## config.mk

```make
export PLATFORM = ihp-sg13g2
export DESIGN_NAME = rr_ring_arbiter_flat
export DESIGN_NICKNAME = d
export VERILOG_FILES = /design/src/rtl/rr_ring_arbiter_pkg.sv /design/src/rtl/rr_ring_arbiter_if.sv /design/src/rtl/rr_ring_arbiter_pick.sv /design/src/rtl/rr_ring_arbiter.sv /design/src/flat_wrapper.sv
export SDC_FILE = /design/constraint.sdc
export NUM_CORES = 1
export LEC_CHECK = 0
export BUFFER_PORTS_ARGS = -buffer_cell sg13g2_buf_4
export CORE_MARGIN = 25
export CORE_UTILIZATION = 59
export CTS_BUF_LIST = sg13g2_buf_2 sg13g2_buf_4 sg13g2_buf_8
export CTS_CLUSTER_SIZE = 7
export DETAILED_ROUTE_END_ITERATION = 10
export PLACE_DENSITY = 0.92
export SETUP_SLACK_MARGIN = 0.05
export SYNTH_ARGS = -nofsm -noshare
export SYNTH_HDL_FRONTEND = slang
export SYNTH_SLANG_ARGS = --single-unit
```

## constraint.sdc

```tcl
create_clock -name clk -period 2.2 [get_ports clk]
set_clock_uncertainty 0.2 [all_clocks]
set_input_delay 0.44 -clock clk [delete_from_list [all_inputs] [get_ports clk]]
set_output_delay 0.44 -clock clk [all_outputs]
set_load 0.01 [all_outputs]
```

## src/rtl/rr_ring_arbiter_pkg.sv

```systemverilog
// Shared types and constants for the round-robin ring arbiter.
// Latency: n/a (declarations only).
// Backpressure: n/a.
//
// Contents: FSM state encoding, width of the binary owner index.
package rr_ring_arbiter_pkg;

  // Binary owner index width; N is capped at 16 so 4 bits always suffice.
  localparam int IDX_W = 4;
  localparam int N_MAX = 16;

  typedef enum logic {
    ST_IDLE = 1'b0,
    ST_BUSY = 1'b1
  } state_e;

endpackage

```

## src/rtl/rr_ring_arbiter_if.sv

```systemverilog
// Bundle of request/grant signals between requesters and the arbiter.
// Latency: n/a (wires only).
// Backpressure: n/a; requesters hold req until done, the arbiter answers with grant.
//
// master : requester side (drives en/req, observes grant/ptr)
// slave  : arbiter side (consumes en/req, drives grant/grant_vld/grant_idx/ptr)
interface rr_ring_arbiter_if #(
  parameter int N = 8
) ();
  import rr_ring_arbiter_pkg::*;

  logic             en;
  logic [N-1:0]     req;
  logic [N-1:0]     grant;
  logic             grant_vld;
  logic [IDX_W-1:0] grant_idx;
  logic [N-1:0]     ptr;

  modport master (
    output en, req,
    input  grant, grant_vld, grant_idx, ptr
  );

  modport slave (
    input  en, req,
    output grant, grant_vld, grant_idx, ptr
  );
endinterface

```

## src/rtl/rr_ring_arbiter_pick.sv

```systemverilog
// Round-robin pick: first set req bit at or above the one-hot ptr, wrapping.
// Latency: combinational, 0 cycles.
// Backpressure: none; pure function of req_i and ptr_i.
//
// req_i        : request vector
// ptr_i        : one-hot priority pointer (search starts here)
// winner_o     : one-hot winner, zero when no request
// winner_idx_o : binary winner index, zero when no request
// any_o        : at least one request present
module rr_pick
  import rr_ring_arbiter_pkg::*;
#(
  parameter int N = 8
) (
  input  logic [N-1:0]     req_i,
  input  logic [N-1:0]     ptr_i,
  output logic [N-1:0]     winner_o,
  output logic [IDX_W-1:0] winner_idx_o,
  output logic             any_o
);

  // Lower copy keeps only bits at/above ptr (ptr-1 is the mask of bits below
  // a one-hot ptr); upper copy supplies the wrapped-around candidates.
  logic [2*N-1:0] dbl;
  assign dbl = {req_i, req_i & ~(ptr_i - N'(1))};

  always_comb begin
    winner_o     = '0;
    winner_idx_o = '0;
    any_o        = 1'b0;
    for (int i = 0; i < 2 * N; i++) begin
      if (!any_o && dbl[i]) begin
        any_o        = 1'b1;
        winner_idx_o = IDX_W'(i % N);
        winner_o     = N'(1) << (i % N);
      end
    end
  end

endmodule

```

## src/rtl/rr_ring_arbiter.sv

```systemverilog
// Round-robin arbiter with a one-hot rotating pointer and optional tenure limit.
// Latency: 1 clock from req to grant; hand-off to the next owner has no bubble.
// Backpressure: owner keeps grant while requesting; en=0 blocks new grants only.
//
// clk  : rising-edge clock
// rst  : asynchronous active-low reset
// bus  : slave side of rr_ring_arbiter_if (en, req in; grant, grant_vld, grant_idx, ptr out)
// N must be 2..16; MAX_HOLD=0 means unlimited tenure.
module rr_ring_arbiter
  import rr_ring_arbiter_pkg::*;
#(
  parameter int N        = 8,
  parameter int CW       = 8,
  parameter int MAX_HOLD = 0
) (
  input  logic             clk,
  input  logic             rst,
  rr_ring_arbiter_if.slave bus
);

  localparam logic [CW-1:0] CNT_MAX   = {CW{1'b1}};
  localparam logic [CW-1:0] HOLD_LAST = CW'((MAX_HOLD == 0) ? 0 : MAX_HOLD - 1);

  state_e           state_q, state_d;
  logic [N-1:0]     grant_q, grant_d;
  logic [IDX_W-1:0] idx_q,   idx_d;
  logic [N-1:0]     ptr_q,   ptr_d;
  logic [CW-1:0]    cnt_q,   cnt_d;

  logic             busy;
  logic             owner_req;
  logic             release_w;
  logic             expire_w;
  logic             handoff;
  logic [N-1:0]     ptr_rot;
  logic [N-1:0]     pick_ptr;
  logic [N-1:0]     pick_req;
  logic [N-1:0]     win;
  logic [IDX_W-1:0] win_idx;
  logic             win_any;

  assign busy      = (state_q == ST_BUSY);
  assign owner_req = |(bus.req & grant_q);
  assign release_w = busy && !owner_req;
  assign expire_w  = busy && (MAX_HOLD != 0) && (cnt_q == HOLD_LAST);
  assign handoff   = release_w || expire_w;

  // Owner is one-hot in grant_q, so rotating it left gives onehot((o+1) mod N).
  assign ptr_rot  = {grant_q[N-2:0], grant_q[N-1]};

  // On hand-off the pick must already see the rotated pointer and must not
  // re-select the outgoing owner (it may still be requesting on expiry).
  assign pick_ptr = handoff ? ptr_rot : ptr_q;
  assign pick_req = busy ? (bus.req & ~grant_q) : bus.req;

  rr_pick #(
    .N (N)
  ) u_pick (
    .req_i        (pick_req),
    .ptr_i        (pick_ptr),
    .winner_o     (win),
    .winner_idx_o (win_idx),
    .any_o        (win_any)
  );

  always_ff @(posedge clk or negedge rst) begin
    if (!rst) begin
      state_q <= ST_IDLE;
      grant_q <= '0;
      idx_q   <= '0;
      ptr_q   <= N'(1);
      cnt_q   <= '0;
    end else begin
      state_q <= state_d;
      grant_q <= grant_d;
      idx_q   <= idx_d;
      ptr_q   <= ptr_d;
      cnt_q   <= cnt_d;
    end
  end

  always_comb begin
    state_d = state_q;
    grant_d = grant_q;
    idx_d   = idx_q;
    ptr_d   = ptr_q;
    cnt_d   = cnt_q;
    case (state_q)
      ST_IDLE: begin
        if (bus.en && win_any) begin
          state_d = ST_BUSY;
          grant_d = win;
          idx_d   = win_idx;
          cnt_d   = '0;
        end
      end
      ST_BUSY: begin
        if (!handoff) begin
          cnt_d = (cnt_q == CNT_MAX) ? cnt_q : cnt_q + CW'(1);
        end else begin
          ptr_d = ptr_rot;
          if (bus.en && win_any) begin
            grant_d = win;
            idx_d   = win_idx;
            cnt_d   = '0;
          end else if (bus.en && !release_w) begin
            // Expiry with nobody else waiting: owner keeps the grant.
            cnt_d = '0;
          end else begin
            state_d = ST_IDLE;
            grant_d = '0;
            idx_d   = '0;
            cnt_d   = '0;
          end
        end
      end
      default: begin
        state_d = ST_IDLE;
        grant_d = '0;
        idx_d   = '0;
        cnt_d   = '0;
      end
    endcase
  end

  assign bus.grant     = grant_q;
  assign bus.grant_vld = |grant_q;
  assign bus.grant_idx = idx_q;
  assign bus.ptr       = ptr_q;

endmodule

```

## src/flat_wrapper.sv

```systemverilog
// flat-port wrapper written by rule: the top's interface ports become plain ports
module rr_ring_arbiter_flat import rr_ring_arbiter_pkg::*;
#(
  parameter int N        = 8,
  parameter int CW       = 8,
  parameter int MAX_HOLD = 0
)
  (clk, rst, bus_en, bus_req, bus_grant, bus_grant_vld, bus_grant_idx, bus_ptr);
  rr_ring_arbiter_if #(.N(N)) bus_i ();
  input  logic clk;
  input  logic rst;
  input wire logic [$bits(bus_i.en)-1:0] bus_en;
  input wire logic [$bits(bus_i.req)-1:0] bus_req;
  output wire logic [$bits(bus_i.grant)-1:0] bus_grant;
  output wire logic [$bits(bus_i.grant_vld)-1:0] bus_grant_vld;
  output wire logic [$bits(bus_i.grant_idx)-1:0] bus_grant_idx;
  output wire logic [$bits(bus_i.ptr)-1:0] bus_ptr;
  assign bus_i.en = bus_en;
  assign bus_i.req = bus_req;
  assign bus_grant = bus_i.grant;
  assign bus_grant_vld = bus_i.grant_vld;
  assign bus_grant_idx = bus_i.grant_idx;
  assign bus_ptr = bus_i.ptr;
  rr_ring_arbiter #(.N(N), .CW(CW), .MAX_HOLD(MAX_HOLD)) u_core (.clk(clk), .rst(rst), .bus(bus_i));
endmodule
```

==> impl_metrics.yaml, run 1 <==
logic_synthesis:
  synth.cell_area_mm2: 0.00310
  synth_area_leader_cell: "dfrbpq_1"
  synthCells: 233
  yosys_warnings: 1
  yosys-top-cells-count: "nand2_1, o21ai_1, dfrbpq_1, nand3_1"
  synth.distinct_cells: 32
  syn_nets: 244
  synth-seq-cells: 20
  synth-seq-area-share: 0.316
  ys.flop_type: "dfrbpq_1"
  synthTopCellsByArea: "dfrbpq_1, nand2_1, o21ai_1, mux2_1, nand3_1"
  synth.most_common_cell: "nand2_1"
  avgSynthCellArea_um2: 13.3
  netlist.area_leader.share: 0.316
final_layout:
  num_antenna_cells: 0
  finish.utilization: 0.733
  final_nets: 288
  syn_to_final_growth_pct: 15.7
  fillerInstances: 257
  drive_gt1_frac: 0.156
clock_tree:
  clkSinkCount: 20
  root_buffer: "buf_4"
  cts_tree: "built"
  cts.path.max_buffers: 2
  cts_buffers: 5
  clk_latency_ns: 0.19
  clk_pin_slew_ns: 0.04
  cts_max_level: 2
detailed_routing:
  avgRoutedWirePerCell_um: 25.9
  drc: 0
  wl_um: 7120
  drtIter0Drc: 159
  ant_nets: 0
  drt_pass1_iterations: 4
  vias_per_cell: 6.77
  vias: 1863
global_route:
  grt_pass1_wl_um: 11800
  gr-usage-metal2: 0.162
  top_usage_layer: "Metal2"
  antenna_found_initial: 0
  grt_usage: 0.0666
  grt_pass1_vias: 1850
  use_metal3: 0.108
  overflow: 0
  metal4_usage: 0.00210
  grt_max_degree: 9
outcome:
  status: "completed"
sta:
  tightestPinTransition_ns: 0.335
  hold-worst-slack_ns: 0.108
  fin_setup_tns_ns: 0
  drv_fanout: 0
  setup_viol: 0
  setup_slack_ns: 0.195
  rsz0062_at_grt: "no"
  finalHoldViolations: 0
  layout_min_cycle_time_ns: 2.01
  timing.fmax_ghz: 0.499
  drv_slew: 0
  fin_crit_sh: 0.911
  maxSlewHeadroom: 0.866
floorplan:
  core_mm2: 0.00490
  fp.dieH_um: 122
  dieArea_mm2: 0.0150
  rows: 18
  initial_utilization: 0.633
  nWellTaps: 0
  ios: 32
  die_x_um: 122
critical_path:
  critical-path-max-stage-delay_ns: 0.21
  required_ns: 2.06
  cp-endpoint: "u_core.bus.grant_idx[0]"
  cp_top_family: "simple AND/OR/NAND/NOR gates"
  startpoint_type: "input port"
  path_depth: 11
  end_kind: "flip-flop"
  cp_max_fo: 7
  r2r_cells: 10
  crit_chain: "buf_4, a22oi_1, nand4_1, or2_1, buf_2, mux2_1, a21o_1, or4_1, a21o_1, and3_1, a22oi_1"
  crit_buf_inv: 2
  crit_start: "bus_req[1]"
  reg2reg_to: "u_core.bus.grant_idx[0]"
  crit_type: "input port to flip-flop"
  reg2reg_setup_slack_ns: 0.21
  worstPathArrival_ns: 1.86
  r2r_start: "u_core.busy"
  cp_slowest_cell: "or4_1"
min_path:
  hold_class: "flip-flop to flip-flop"
  hold_start: "u_core.bus.grant_idx[0]"
place:
  place.gp.congestion: 0.504
  port_buffers: 30
  dpl_worst_slack_ns: 0.0245
  hpwl_um: 5650
flow_run:
  cap_violations: 0
-- cell usage in the layout (no fill, tap or decap) --
master,n
nor3_1,6
and3_1,1
nand2_1,33
a21o_1,5
nand3_1,17
nor2_1,12
nand2b_1,4
or2_1,3
tielo,1
a221oi_1,3
xor2_1,3
buf_1,17
and2_1,8
nor4_1,2
nor2b_1,6
or4_1,4
mux2_1,10
nor4_2,2
o21ai_1,27
xnor2_1,3
nand2_2,1
inv_1,13
inv_2,1
a22oi_1,13
nand4_1,4
buf_4,35
nor3_2,1
buf_2,3
a21oi_1,13
dfrbpq_1,20
and4_1,1
nand3b_1,3
-- cell families (layout without fill, tap and decap cells) --
logic type	Yosys count	in the layout	share of synthesized area
and+or+nand+nor	108	108	0.313
AOI/OAI and AO/OA	61	61	0.197
buffers and inverters	27	69	0.0849
DFF	20	20	0.316
muxes	10	10	0.0585
xor gates and xnor gates	6	6	0.0281
other	1	1	0.00234
-- what timing repair did --
| item | CTS | global route |
|---|---|---|
| setup buffers | 0 | 0 |
| hold buffers | 0 | 0 |
| setup endpoints to repair | 0 | 8 |
| gates resized for setup | 0 | 3 |
-- registers in the layout (all words and copies together), names as in the netlist --
name and flops:
u_core.bus.grant 8, u_core.bus.grant_idx 3, u_core.bus.ptr 8, u_core.busy 1
-- cell type report --
class / instances / area (µm²) / area share
sequential: 20 / 980 / 0.273
clock buffer: 5 / 72.6 / 0.0202
multi-input combinational: 185 / 1870 / 0.520
tie: 1 / 7.26 / 0.00202
timing repair buffer: 50 / 586 / 0.163
inverter: 14 / 78.0 / 0.0217
-- how the worst min path moves through the flow --
stage	slack, ns	end	cells after the start
floorplan	0.1	u_core.bus.grant_idx[0]	2
global placement	0.09	u_core.bus.grant_idx[0]	2
detailed placement	0.1	u_core.bus.grant_idx[0]	2
CTS	0.10	u_core.bus.grant_idx[0]	2
global route	0.12	u_core.bus.grant_idx[0]	2
finish	0.11	u_core.bus.grant_idx[0]	2
-- worst reg2reg max path, stage by stage, from the launching register on --
cell and delay [ns]:
dfrbpq_1 0.27, buf_1 0.16, nand4_1 0.13, or2_1 0.15, buf_2 0.13, mux2_1 0.15
a21o_1 0.15, or4_1 0.21, a21o_1 0.15, and3_1 0.09, a22oi_1 0.07
-- metal layers --
layer,vias up,wire [µm]
Metal5,-,53
Metal4,6,518
Metal2,826,3270
Metal3,107,3280
Metal1,924,-
-- stage by stage --
stage | instances | cell area [µm²]
floorplan | 233 | 3100
global placement | 270 | 3500
detailed placement | 270 | 3500
CTS | 275 | 3570
global route | 275 | 3590
finish | 275 | 3590
Power of run 1 is not shown: default switching activity piles up to over one toggle a cycle in this logic, so the estimate is an artifact.
==> run 2, diff against run 1 <==
==> constraint.sdc (replaced) <==
create_clock -name clk -period 2 [get_ports clk]
set_clock_uncertainty 0.2 [all_clocks]
set_input_delay 0.4 -clock clk [delete_from_list [all_inputs] [get_ports clk]]
set_output_delay 0.4 -clock clk [all_outputs]
set_load 0.01 [all_outputs]
==> run 2 against run 1 <==
Effect of this change:
- non-clock buffer count is 30 higher
- sequential cell count stayed put
- wire length is 12% higher
- hold slack worse by 0.0032 ns
- largest cell class unchanged
- final area is 9.7% higher
- final cell count is 11% higher
- worst setup slack worse by 0.13 ns
==> impl_metrics.yaml, run 2 (synthesis results as in run 1) <==
critical_path:
  end_kind: "flip-flop"
  cp_top_family: "compound AO/OA/AOI/OAI gates"
  crit_type: "input port to flip-flop"
  path_depth: 11
  crit_chain: "buf_16, a22oi_1, nand4_1, or2_1, buf_2, a21oi_1, a22oi_1, nor4_1, o21ai_1, buf_1, o21ai_1"
  startpoint_type: "input port"
  cp_max_fo: 4
  worstPathArrival_ns: 1.78
  critical-path-max-stage-delay_ns: 0.21
  cp_slowest_cell: "nor4_1"
  crit_buf_inv: 3
  r2r_cells: 10
  required_ns: 1.85
clock_tree:
  cts_max_level: 2
  cts_buffers: 5
  root_buffer: "buf_4"
  clk_pin_slew_ns: 0.04
  cts_hold_buf: 0
  clkSinkCount: 20
  cts_tree: "built"
  clk_latency_ns: 0.19
  cts.path.max_buffers: 2
final_layout:
  syn_to_final_growth_pct: 26.9
  finish.utilization: 0.803
  final_nets: 318
  num_antenna_cells: 0
  most-common-layout-cells: "buf_1, buf_4, nand2_1"
  final_common_cell: "buf_1"
  drive_gt1_frac: 0.193
sta:
  drv_fanout: 0
  fin_crit_sh: 0.966
  drv_slew: 0
  rsz0062_at_grt: "yes"
  layout_min_cycle_time_ns: 1.93
  tightestPinTransition_ns: 0.252
  fin_setup_tns_ns: 0
  maxSlewHeadroom: 0.899
  timing.fmax_ghz: 0.518
  finalHoldViolations: 0
  setup_viol: 0
outcome:
  status: "completed"
floorplan:
  die_x_um: 122
  rows: 18
  fp.dieH_um: 122
  core_mm2: 0.00490
  nWellTaps: 0
  ios: 32
  initial_utilization: 0.633
  dieArea_mm2: 0.0150
global_route:
  antenna_found_initial: 0
  grt_usage: 0.0691
  grt_pass1_vias: 1949
  overflow: 0
  grt_max_degree: 9
  grt_pass1_wl_um: 12200
place:
  hpwl_um: 5960
  port_buffers: 30
  place.gp.congestion: 0.472
detailed_routing:
  drtIter0Drc: 144
  vias_per_cell: 6.76
  drt_pass1_iterations: 4
  wl_um: 7990
  vias: 2061
  avgRoutedWirePerCell_um: 26.2
  ant_nets: 0
  drc: 0
min_path:
  worstHoldPathCells: 2
  hold_class: "flip-flop to flip-flop"
flow_run:
  cap_violations: 0
[run 2: cell type report]
cell class	count	area, µm²
multi-input combinational	185	1910
sequential	20	991
fill	192	963
timing repair buffer	80	882
inverter	14	78.0
clock buffer	5	72.6
tie	1	7.26
[run 2: final timing paths]
kind	endpoint	startpoint	slack, ns
min reg2reg	u_core.bus.grant_idx[0]	u_core.bus.grant_idx[0]	0.10
max reg2reg	u_core.bus.grant[5]	u_core.bus.grant[2]	0.08
max	u_core.bus.grant[5]	bus_req[0]	0.07
min in group asynchronous	u_core.bus.ptr[7]	rst	0.21
min	u_core.bus.grant_idx[0]	u_core.bus.grant_idx[0]	0.10
max in group asynchronous	u_core.bus.grant[5]	rst	1.07
[run 2: worst min-delay path: cells and delay by family (launching register included)]
kind / cells / cell delay, ns
and+or+nand+nor: 1 / 0.04
DFF: 1 / 0.19
AOI/OAI and AO/OA: 1 / 0.05
[run 2: layer usage]
metal   vias up  track usage  routed length [µm]
Metal4        2      0.00270                 934
Metal2      929        0.176                3510
Metal1      986            -                   -
Metal5        -            0                   0
Metal3      144        0.106                3540
[run 2: timing repair]
action	in CTS	in global routing
setup endpoints to repair	0	11
setup buffers	0	3
resized for setup	0	24
[run 2: through the flow]
stage	worst slack [ns]	hold WS, ns	std cells	area [µm²]
6_report	0.0683	0.105	305	3940
5_1_grt	-0.0455	0.143	305	3940
4_1_cts	0.0522	0.103	302	3770
3_5_place_dp	-0.0935	0.0926	297	3700
3_3_place_gp	-0.0392	0.0907	297	3700
2_1_floorplan	0.0905	0.0966	233	3100
Power of run 2 is left out for the same reason.
==> run 3, diff against run 2 <==
--- a/config.mk
+++ b/config.mk
@@ -6,6 +6,7 @@
 export NUM_CORES = 1
 export LEC_CHECK = 0
 export BUFFER_PORTS_ARGS = -buffer_cell sg13g2_buf_4
+export CORE_ASPECT_RATIO = 1.25
 export CORE_MARGIN = 25
 export CORE_UTILIZATION = 59
 export CTS_BUF_LIST = sg13g2_buf_2 sg13g2_buf_4 sg13g2_buf_8
==> run 3 against run 2 <==
Effect of this change:
- sequential share of layout area is 0.13 points lower
- wire length is 2.8% higher
- non-clock buffer count is 1 higher
- utilization is 3.1 points lower
- hold slack better by 0.038 ns
- count of clock-buffer cells in the layout stayed put
- die area is 0.30% higher
==> impl_metrics.yaml, run 3 (synthesis results as in run 1) <==
place:
  hpwl_um: 6400
  dp.cells: 295
  port_buffers: 30
  place.gp.congestion: 0.517
  dpl_worst_slack_ns: -0.114
clock_tree:
  clk_latency_ns: 0.19
  clk_pin_slew_ns: 0.04
  cts_tree: "built"
  root_buffer: "buf_4"
  cts_buffers: 5
  cts.path.max_buffers: 2
  clkSinkCount: 20
  cts_max_level: 2
  cts_hold_buf: 0
sta:
  setup_slack_ns: 0.0156
  drv_slew: 0
  drv_fanout: 0
  fin_crit_sh: 0.992
  layout_min_cycle_time_ns: 1.98
  timing.fmax_ghz: 0.504
  setup_viol: 0
  rsz0062_at_grt: "yes"
  tightestPinTransition_ns: 0.245
  finalHoldViolations: 0
  maxSlewHeadroom: 0.902
critical_path:
  cp_max_fo: 8
  cp_slowest_cell: "or2_1"
  r2r_start: "u_core.bus.grant[1]"
  crit_buf_inv: 3
  required_ns: 1.85
  critical-path-max-stage-delay_ns: 0.19
  reg2reg_to: "u_core.bus.grant_idx[0]"
  worstPathArrival_ns: 1.84
  startpoint_type: "input port"
  cp_top_family: "compound AO/OA/AOI/OAI gates"
  crit_chain: "buf_16, a22oi_1, nand4_1, or2_1, buf_8, mux2_1, buf_1, a221oi_1, o21ai_1, and3_1, a22oi_1"
  r2r_cells: 10
  path_common_cell: "a22oi_1"
  end_kind: "flip-flop"
  reg2reg_setup_slack_ns: 0.04
  crit_type: "input port to flip-flop"
min_path:
  worstHoldPathCells: 2
  hold_class: "flip-flop to flip-flop"
  min_to: "u_core.bus.grant_idx[2]"
  hold_start: "u_core.bus.grant_idx[2]"
detailed_routing:
  drc: 0
  drtIter0Drc: 270
  ant_nets: 0
  vias: 2142
  drt_pass1_iterations: 4
  vias_per_cell: 7.00
  avgRoutedWirePerCell_um: 26.8
  wl_um: 8210
global_route:
  grt_max_degree: 9
  grt_pass1_vias: 1885
  overflow: 0
  grt_pass1_wl_um: 12200
  grt_usage: 0.0723
  antenna_found_initial: 0
outcome:
  status: "completed"
floorplan:
  rows: 21
  nWellTaps: 0
  dieArea_mm2: 0.0151
  ios: 32
  initial_utilization: 0.607
  core_mm2: 0.00511
  die_x_um: 115
  fp.dieH_um: 131
final_layout:
  drive_gt1_frac: 0.199
  num_antenna_cells: 0
  fin_cells: 306
  finish.utilization: 0.772
  most-common-layout-cells: "buf_1, buf_4, nand2_1"
  final_common_cell: "buf_1"
  syn_to_final_growth_pct: 27.1
  final_nets: 319
flow_run:
  cap_violations: 0
[run 3: cell types whose count changed in the layout (fill, tap and decap cells not counted), sizes merged]
| cell | change |
|---|---|
| buf | +1 |
[run 3: worst max-delay path by stage]
stage | endpoint | depth (start not counted) | slack [ns] | startpoint
CTS | u_core.bus.grant_idx[0] | 12 | 0.07 | bus_req[3]
floorplan | u_core.bus.grant_idx[0] | 9 | 0.09 | bus_req[0]
detailed placement | u_core.bus.grant_idx[0] | 11 | -0.11 | bus_req[3]
global route | u_core.bus.grant_idx[0] | 9 | -0.02 | u_core.bus.grant[2]
finish | u_core.bus.grant_idx[0] | 11 | 0.02 | bus_req[3]
global placement | u_core.bus.grant_idx[0] | 11 | -0.07 | bus_req[3]
[run 3: cell type report]
class,instances,area (µm²)
Tie cell,1,7.26
Inverter,14,78.0
Timing Repair Buffer,81,876
Fill cell,224,1160
Multi-Input combinational cell,185,1920
Sequential cell,20,987
Clock buffer,5,72.6
[run 3: per-stage QoR]
step | area [µm²] | TNS, ns | hold slack (ns)
after floorplan | 3100 | 0 | 0.0966
after global placement | 3690 | -0.156 | 0.0917
after detailed placement | 3690 | -0.576 | 0.0973
after CTS | 3790 | 0 | 0.122
after global routing | 3940 | -0.0384 | 0.155
final | 3940 | 0 | 0.143
[run 3: what timing repair did]
item                       4_1_cts  5_1_grt
pin swaps                        5       14
setup endpoints to repair        1       10
resized for setup                4       21
setup buffers                    2        4
[run 3: routing by layer]
metal	vias to the layer above	wire length [µm]	global-route usage
Metal5	-	2	0
Metal4	2	1010	0.00580
Metal3	173	2910	0.0882
Metal2	980	4280	0.207
Metal1	987	-	-
[run 3: worst reg2reg max path, delay by kind of cell, from the launching register on]
kind / cells / stage delay (ns)
AND/OR/NAND/NOR: 3 / 0.49
multiplexers: 1 / 0.15
buffers and inverters: 2 / 0.19
AO/OA/AOI/OAI: 4 / 0.56
flip-flops: 1 / 0.23
Power of run 3 is left out for the same reason.
